### src/rtl/seq_shared_reg_rr_arbiter.sv
// Shared NBITS register written by one of NREQ requesters per cycle.
// A round-robin pointer picks the writer; owner records who wrote q last.
module seq_shared_reg_rr_arbiter #(
  parameter int NREQ  = 4,
  parameter int NBITS = 8,
  localparam int OW   = (NREQ > 1) ? $clog2(NREQ) : 1
) (
  input  logic                  clk,
  input  logic                  reset,
  input  logic [NREQ-1:0]       req,
  input  logic [NREQ*NBITS-1:0] wdata,
  output logic [NREQ-1:0]       grant,
  output logic [NBITS-1:0]      q,
  output logic                  q_valid,
  output logic [OW-1:0]         owner
);

  logic [OW-1:0]    ptr;
  logic [OW-1:0]    win_idx;
  logic [OW-1:0]    idx;
  logic             win;
  logic [NREQ-1:0]  grant_raw;
  logic [NBITS-1:0] wdata_arr [NREQ];
  int               pos;

  for (genvar i = 0; i < NREQ; i++) begin : g_unpack
    assign wdata_arr[i] = wdata[i*NBITS +: NBITS];
  end

  // Search begins at ptr and wraps, so the requester just served drops to lowest priority.
  always_comb begin
    grant_raw = '0;
    win       = 1'b0;
    win_idx   = '0;
    idx       = '0;
    pos       = 0;
    for (int k = 0; k < NREQ; k++) begin
      pos = int'(ptr) + k;
      if (pos >= NREQ) pos = pos - NREQ;
      idx = OW'(pos);
      if (!win && req[idx]) begin
        win            = 1'b1;
        grant_raw[idx] = 1'b1;
        win_idx        = idx;
      end
    end
  end

  assign grant = reset ? '0 : grant_raw;

  always_ff @(posedge clk or posedge reset) begin
    if (reset) begin
      q       <= '0;
      q_valid <= 1'b0;
      owner   <= '0;
      ptr     <= '0;
    end else if (win) begin
      q       <= wdata_arr[win_idx];
      q_valid <= 1'b1;
      owner   <= win_idx;
      ptr     <= (win_idx == OW'(NREQ - 1)) ? '0 : win_idx + 1'b1;
    end
  end

endmodule

### config.mk
export PLATFORM = asap7
export DESIGN_NAME = seq_shared_reg_rr_arbiter
export DESIGN_NICKNAME = d
export VERILOG_FILES = /design/src/rtl/seq_shared_reg_rr_arbiter.sv
export SDC_FILE = /design/constraint.sdc
export NUM_CORES = 1
export LEC_CHECK = 0
export BUFFER_PORTS_ARGS = -buffer_cell BUFx2_ASAP7_75t_R
export CAP_MARGIN = 20
export CORE_AREA = 0.5 0.5 7 5.6
export CORNER = TC
export DETAILED_ROUTE_END_ITERATION = 12
export DIE_AREA = 0 0 7.5 6.1
export GPL_TIMING_DRIVEN = 1
export PLACE_DENSITY = 0.81
export SLEW_MARGIN = 10
export SYNTH_ARGS = -nofsm -noshare
export SYNTH_HDL_FRONTEND = slang
export SYNTH_SLANG_ARGS = --single-unit
export TNS_END_PERCENT = 30
### constraint.sdc
# times in ps, capacitances in fF
create_clock -name clk -period 600 [get_ports clk]
set_clock_uncertainty 20 [all_clocks]
set_input_delay 60 -clock clk [delete_from_list [all_inputs] [get_ports clk]]
set_output_delay 60 -clock clk [all_outputs]
set_load 0.5 [all_outputs]
==> metrics, run 1 <==
global-route layer with the greatest usage M2; number of diodes 0; total core area 31.23 um2; slew at the pin closest to its max-slew limit 135.5 ps; largest net degree at the start of global routing 17; hold violation count in the final report 0; Max Slew Vio Count 0; CP Capture Type output port; drc violations 0; Max FO, Critical Path 11; sw frac 36.74%; min-delay worst type input port to async pin; sequential fraction of the synthesis area a little under a third; Clock power frac 11.8%; RSZ-0062 raised after global routing no; overall global routing resource usage 11.00%; GR Util M4 2.523%; crit path kind flop to output port; Hold Buf Count CTS 0; # rows 18; Syn. warnings 1; worst reg-to-reg setup slack roughly 260 ps; clock-pin slew on the worst setup and hold paths between 20 and 30 ps; FMAX 2.670 GHz; dominant synthesized flop cell DFFASRHQNx1; Die W 7.500 um; Critical Path Sink grant[1]; NetSw ~50 uW; final setup fails 0; total CTS buffers 3; placed wire-length estimate 294.4 um; synthesis-stage register bit count 13; area grow syn2layout 30.79%; WL final 392 um; Resized cells post-CTS 0; clock latency on the worst-skew pair 42 ps; Setup TNS 0 ps; Die Span Y about 6.1 um; fin crit share 62.41%; share of layout cells above drive strength 1 51.61%; full die area 45.75 um2; WL per Instance 1.766 um; Yosys top cell area share 30.70%; # Post-CTS Setup Buffers 0; Worst Setup SP ptr[1]; GR Util M2 23.20%; most frequent cells after synthesis OA211x2 (23), INVx1 (17), DFFASRHQNx1 (13); RR Endpoint q[3]; reg2reg start ptr[0]; Mapped Avg Cell Area 0.1284 um2; relative slew slack 57.65%; Nets 225; starting density of the core 51.40%; Worst R2R Path Depth 4; vias in the first global route 1,500; pwr dens 6328 nW/um2; Final WS setup 225.5 ps; non-filler instance count after layout 222; Flop pwr share 33.6%; H-tree lvl count 1; CTS sink cnt 13; internal power 84.03 uW; top post-synthesis cells by area DFFASRHQNx1 (31%), OA211x2 (17%), AO221x1 (9.1%); crit start category flop; DR iter-0 viols 39; CTS Buffer Depth 2; DP Area 20.70 um2; Mapped Area 16.05 um2; Worst EP required 520 ps; Final Cell Area 21.00 um2; gpl congestion 0.5056; area leader, netlist DFFASRHQNx1; pre-CTS setup slack between 200 and 300 ps; min Tclk post-route 374.5 ps; most common cell in the netlist OA211x2; Comb power frac a little over half; Distinct cells, synth 23; I/O Pins 53; drt first pass iters 3; VDD IR max 1582 uV; status completed; first-pass GRT wire length 629 um; post-route ant nets 0; GRT overflow 0; Placed Cells 218; max cap viols 0; TritonCTS clock tree done; # port buffers 52; asr flop ratio synth 100.0%; post-DR vias/cell roughly 7.1; Cells after Synth 125; CTS root buf BUFx2; vias 1,584; Leak 0.01401 uW; Worst EP arrival ~300 ps; grt M3 use 23.08%
==> final cells by class <==
type	count	area, um2
well taps	36	1.050
tie cells	13	0.5686
inverters	17	0.7436
repair buffers	52	3.791
clock buffers	4	0.2916
multi-input cells	87	9.623
fillers	177	10.24
flip-flops and latches	13	4.928
==> metrics by stage <==
| step | total power [uW] | utilization, % | hold WS (ps) |
|---|---|---|---|
| 2_1_floorplan | 101.0 | - | 48.70 |
| 3_3_place_gp | 116.4 | 66.29 | 50.09 |
| 3_5_place_dp | 117.6 | 66.29 | 50.39 |
| 4_1_cts | 132.7 | 67.23 | 27.45 |
| 5_1_grt | 137.8 | 67.23 | 26.61 |
| 6_report | 132.9 | 67.23 | 26.28 |
==> layout by cell type (no fill, tap or decap), drive strengths merged <==
master	netlist	layout
BUF	7	56
OA211	23	23
INV	17	17
DFFASRHQN	13	13
TIEHI	1	13
AO21	12	12
AO221	10	10
OR2	7	7
AO22	7	7
OR4	5	5
AND2	5	5
OA21	4	4
AND3	3	3
AOI21	3	3
NAND2	3	3
OAI21	2	2
NOR2	1	1
AOI221	1	1
OR3	1	1
==> power groups by stage <==
stage / logic, uW / clock network, uW / registers, uW
2_1_floorplan: 59.5 / 0 / 41.6
3_3_place_gp: 71.1 / 0 / 45.3
3_5_place_dp: 72.2 / 0 / 45.4
4_1_cts: 72.5 / 15.6 / 44.6
5_1_grt: 76.1 / 16.6 / 45.0
6_report: 72.6 / 15.7 / 44.6
==> metal layers <==
metal / share of wire [%] / wire [um] / up-vias
M7: 0 / 0 / -
M1: - / - / 586
M6: 0 / 0 / 0
M5: 4.8 / 19 / 0
M3: 49 / 191 / 142
M4: 10 / 41 / 28
M2: 36 / 140 / 828
==> critical path, stage by stage, from the launching register on <==
cell         delay (ps)
DFFASRHQNx1          98
INVx1                42
AO21x1               26
NAND2x1               8
OA211x2              38
AND2x2               20
BUFx2                19
==> flip-flops by register name (all words and copies together), names as in the netlist <==
register and flops:
q 8, owner 2, q_valid 1, ptr 2
==> worst min path at each step <==
stage,end,slack [ps],depth (start not counted)
6_report,ptr[0],26,2
5_1_grt,ptr[0],27,2
4_1_cts,ptr[0],27,2
3_5_place_dp,owner[0],50,2
3_3_place_gp,owner[0],50,2
2_1_floorplan,owner[0],49,2
==> logic make-up after synthesis <==
logic type,count (synthesis),share of synthesized area [%]
buf+inv,24,9.083
compound gates,62,45.50
other cells,1,0.2725
simple gates,25,14.44
flops,13,30.70
(Power assumes the default switching activity.)
==> inputs of run 2 (changes only) <==
Settings changed: CORE_AREA 0.5 0.5 7 5.6 to 0.5 0.5 7.3 5.8, DIE_AREA 0 0 7.5 6.1 to 0 0 7.8 6.3, PLACE_DENSITY 0.81 to 0.75.
Clock period 600 ps to 380 ps, I/O delays scaled along.
==> run 2 against run 1 <==
Sequential share of layout area fell by 0.065 points. Critical endpoint unchanged. Die area rose by 7.4%. Combinational power rose by 57%. Cell count rose by 0.90%. Largest cell class unchanged. Register-to-register slack got worse by 220 ps. Critical path depth did not move. Total power rose by 57%. Non-clock buffer count did not move.
==> metrics, run 2 (synthesized netlist as in run 1, its figures left out) <==
status completed; WL per Instance 1.683 um (-4.7%); H-tree lvl count 1 (unchanged); pwr dens 9933 nW/um2 (+57%); RR Endpoint q[7]; slew at the pin closest to its max-slew limit 137.4 ps (+1.879 ps); final setup fails 0 (unchanged); DR iter-0 viols 41 (+5.1%); worst reg-to-reg setup slack 39 ps (-222 ps); min Tclk post-route 354.2 ps; non-filler instance count after layout 224 (+0.90%); Largest register FFs 8 (unchanged); gpl congestion 0.5341 (+5.6%); most frequent cells in the layout BUFx2 (56), OA211x2 (23), INVx1 (17); WL M2 128 um (-8.6%); # port buffers 52 (unchanged); clock latency on the worst-skew pair 42 ps (about the same); largest net degree at the start of global routing 17 (unchanged); DP Area 20.76 um2 (+0.28%); Max Slew Vio Count 0 (unchanged); I/O Pins 53 (unchanged); # Post-CTS Setup Buffers 0 (unchanged); number of diodes 0 (unchanged); Worst EP arrival 296 ps (+2 ps); total core area 34.63 um2 (+11%); wire length on M4 47 um (+15%); full die area 49.14 um2 (+7.4%); FMAX 2.823 GHz; post-DR vias/cell 6.938 (-2.8%); overall global routing resource usage 9.484% (-1.5 points); # rows 19 (+1); drt first pass iters 2 (-1); max cap viols 0 (unchanged); Worst R2R Path Depth 4 (unchanged); filler instances 194 (+9.6%); clock-pin slew on the worst setup and hold paths 24 ps (about the same); routed wl M3 185 um (-3.1%); Nets 225 (unchanged); share of layout cells above drive strength 1 51.61% (unchanged); GRT overflow 0 (unchanged); biggest regs q x8, owner x2, ptr x2; commonest non-fill, non-tap cell in the layout BUFx2; Largest Register q; relative slew slack 57.06% (-0.59 points); starting density of the core 46.36% (-5.0 points); CTS root buf BUFx2; reg2reg start ptr[0]; WL final 377 um (-3.8%); Resized cells post-CTS 0 (unchanged); VDD IR max 2177 uV (+38%); CP Capture Type output port; area grow syn2layout 31.15%; vias 1,554 (-1.9%); vias in the first global route 1,465 (-2.3%); TritonCTS clock tree done; Setup TNS 0 ps (unchanged); Leak 0.01401 uW (unchanged); crit path kind flop to output port; CTS Buffer Depth 2 (unchanged); first-pass GRT wire length 594 um (-5.6%); Placed Cells 220 (+0.92%); total CTS buffers 3 (unchanged); Die Span Y 6.300 um (+3.3%); Die W 7.800 um (+4.0%); Final Cell Area 21.05 um2 (+0.28%); min-delay worst type input port to async pin; Max FO, Critical Path 11 (unchanged); Hold Buf Count CTS 0 (unchanged); RSZ-0062 raised after global routing no; Worst EP required 322 ps (-198 ps); fin crit share 93.22%; post-route ant nets 0 (unchanged); hold violation count in the final report 0 (unchanged); multi-input logic area 9.623 um2 (unchanged); sequential cell area 4.928 um2 (unchanged); crit start category flop; drc violations 0 (unchanged); placed wire-length estimate 294.4 um (unchanged); CTS sink cnt 13 (unchanged)
## run 2: final cells by class
class,instances,share of cell area (%)
clock buffers,4,1.385
multi-input cells,87,45.71
repair buffers,52,18.01
tie cells,13,2.701
flip-flops and latches,13,23.41
well taps,38,5.263
inverters,17,3.532
## run 2: worst max-delay path by stage
| stage | start | endpoint | cells after the start |
|---|---|---|---|
| 2_1_floorplan | ptr[0] | q[0] | 5 |
| 3_3_place_gp | ptr[0] | q[7] | 4 |
| 3_5_place_dp | ptr[0] | q[2] | 4 |
| 4_1_cts | ptr[1] | grant[1] | 6 |
| 5_1_grt | ptr[1] | grant[1] | 6 |
| 6_report | ptr[1] | grant[1] | 6 |
## run 2: metrics by stage
stage               hold slack, ps  setup slack (ps)  total power (uW)  utilization, %
detailed placement           50.21             45.25             185.4           59.96
CTS                          4.621             26.10             209.0           60.80
global placement             50.02             47.59             183.7           59.96
floorplan                    27.27             92.25             159.5               -
global route                 5.596             15.23             217.0           60.80
finish                       4.906             25.77             209.1           60.80
## run 2: where the power goes
group	total, uW	switching (uW)	internal [uW]
registers	70.7	11.2	59.4
clock network	24.3	13.6	10.7
logic	114	51.5	62.5
## run 2: worst max-delay path, cell delays in order, from the launching register on
cell and delay, ps:
DFFASRHQNx1 97, INVx1 42, AO21x1 27, NAND2x1 9, OA211x2 38, AND2x2 20, BUFx2 19
## run 2: metal layers
layer	share of wire (%)	vias up	track usage [%]
M3	49	146	18.79
M5	4.0	0	3.883
M1	-	586	-
M6	0	0	0
M7	0	-	0
M2	34	794	22.40
M4	12	28	1.310
==> inputs of run 3 (changes only) <==
Settings changed: CORE_AREA 0.5 0.5 7.3 5.8 to 0.5 0.5 6.4 6.6, DIE_AREA 0 0 7.8 6.3 to 0 0 6.9 7.1, PLACE_DENSITY 0.75 to 0.74, SETUP_SLACK_MARGIN from default to 40.0.
==> run 3 against run 2 <==
Largest power group unchanged. Sequential power shrank 4.1%. First-iteration DRC count shrank 22%. Core utilization grew 0.98 points. Clock power is essentially flat. Global-route usage grew 0.59 points.
==> metrics, run 3 (synthesized netlist as in run 1, its figures left out) <==
Flop pwr share 32.1% (-1.7 points); min-delay worst type input port to async pin; first-pass GRT wire length 632 um (+6.4%); Max Slew Vio Count 0 (unchanged); area grow syn2layout 33.33%; commonest non-fill, non-tap cell in the layout BUFx2; wire length on M4 37 um (-21%); sw frac 36.32% (-0.23 points); total core area 34.64 um2 (about the same); CTS root buf BUFx2; relative slew slack 57.22% (+0.16 points); vias in the first global route 1,529 (+4.4%); number of diodes 0 (unchanged); reg2reg start ptr[0]; RSZ-0062 raised after global routing no; gpl congestion 0.4856 (-9.1%); overall global routing resource usage 10.07% (+0.59 points); status completed; VDD IR max 5231 uV (+140%); Hold Buf Count CTS 0 (unchanged); I/O Pins 53 (unchanged); slew at the pin closest to its max-slew limit 136.9 ps (-0.5166 ps); # rows 22 (+3); final setup fails 0 (unchanged); placed wire-length estimate 287.7 um (-2.3%); clock-pin slew on the worst setup and hold paths 26 ps (+2 ps); NetSw 76.82 uW (+0.52%); full die area 48.99 um2 (-0.31%); # port buffers 52 (unchanged); post-DR vias/cell 6.720 (-3.1%); largest net degree at the start of global routing 17 (unchanged); worst reg-to-reg setup slack 67 ps (+29 ps); DR iter-0 viols 32 (-22%); Largest register FFs 8 (unchanged); FMAX 3.052 GHz (+8.1%); vias 1,559 (+0.32%); starting density of the core 46.34% (about the same); drt first pass iters 2 (unchanged); WL final 389 um (+3.2%); share of layout cells above drive strength 1 52.13% (+0.51 points); WL M2 139 um (+8.6%); final core area utilization 61.78% (+0.98 points); WL per Instance 1.677 um (-0.38%); DR top layer M5; max cap viols 0 (unchanged); Leak 0.01424 uW (+1.6%); biggest regs q x8, owner x2, ptr x2; Worst EP arrival 270 ps (-27 ps); H-tree lvl count 1 (unchanged); total CTS buffers 3 (unchanged); min Tclk post-route 327.6 ps (-26.60 ps); CP Capture Type output port; Max FO, Critical Path 11 (unchanged); CTS sink cnt 13 (unchanged); Worst EP required 322 ps (about the same); GRT overflow 0 (unchanged); crit path kind flop to output port; Nets 227 (+0.89%); routed wl M3 194 um (+4.9%); TritonCTS clock tree done; Tot Pwr 211.5 uW (+1.1%); Die W 6.900 um (-12%); filler instances 221 (+14%); Die Span Y 7.100 um (+13%); Worst R2R Path Depth 5 (+1); drc violations 0 (unchanged); hold violation count in the final report 0 (unchanged); post-route ant nets 0 (unchanged); Final WS setup 52.37 ps (+26.60 ps); pre-CTS setup slack 43.05 ps (-2.193 ps); Setup TNS 0 ps (unchanged); pwr dens 9882 nW/um2 (-0.51%); RR Endpoint q[1]; crit start category flop; fin crit share 86.22% (-7.0 points); Clock power frac 11.4% (-0.2 points); Comb power frac 56.5% (+1.9 points); clock latency on the worst-skew pair 41 ps (about the same); worst hold margin 5.502 ps (+0.5966 ps); most frequent cells in the layout BUFx2 (56), OA211x2 (23), INVx1 (17); Largest Register q; internal power 134.7 uW (+1.5%); Resized cells post-CTS 0 (unchanged); CTS Buffer Depth 2 (unchanged)
run 3: cell count changes in the layout (fill, tap and decap cells not counted):
cell / delta
BUFx3: +2
run 3: what timing repair did:
item | 4_1_cts | 5_1_grt
pin swaps | 0 | 1
gates cloned | 0 | 0
setup buffers | 1 | 1
setup endpoints to repair | 5 | 4
run 3: layer usage:
metal / vias to the layer above / global-route usage [%]
M3: 126 / 20.51
M2: 812 / 22.20
M6: 0 / 0
M4: 31 / 2.024
M1: 590 / -
M5: 0 / 4.496
M7: - / 0
run 3: area by class of cell:
type | count | area (um2) | area share (%)
well taps | 44 | 1.283 | 5.995
flip-flops and latches | 13 | 4.928 | 23.02
multi-input cells | 87 | 9.623 | 44.96
clock buffers | 4 | 0.2916 | 1.362
tie cells | 13 | 0.5686 | 2.657
inverters | 17 | 0.7436 | 3.474
repair buffers | 54 | 3.966 | 18.53
run 3: worst max-delay path: stages (launching register included):
cell,delay [ps]
DFFASRHQNx1,103
NAND2x2,32
AO21x1,23
AO22x1,24
AND3x1,26
BUFx2,19
run 3: worst max-delay path by stage:
stage               startpoint       end
global route            ptr[0]  grant[2]
CTS                     ptr[0]      q[0]
global placement        ptr[0]      q[2]
finish                  ptr[0]  grant[2]
detailed placement      ptr[0]      q[3]
floorplan               ptr[0]      q[0]
run 3: per-stage QoR:
| stage | cells | area [um2] |
|---|---|---|
| 2_1_floorplan | 137 | 16.58 |
| 6_report | 232 | 21.40 |
| 5_1_grt | 232 | 21.40 |
| 4_1_cts | 231 | 21.32 |
| 3_3_place_gp | 226 | 20.94 |
| 3_5_place_dp | 226 | 20.94 |
run 3: power by group through the flow:
stage / clock network, uW / logic (uW) / registers [uW]
3_5_place_dp: 0 / 114 / 71.8
4_1_cts: 24.3 / 118 / 67.9
2_1_floorplan: 0 / 93.9 / 65.6
3_3_place_gp: 0 / 112 / 71.6
6_report: 24.1 / 120 / 67.8
5_1_grt: 25.5 / 126 / 68.4
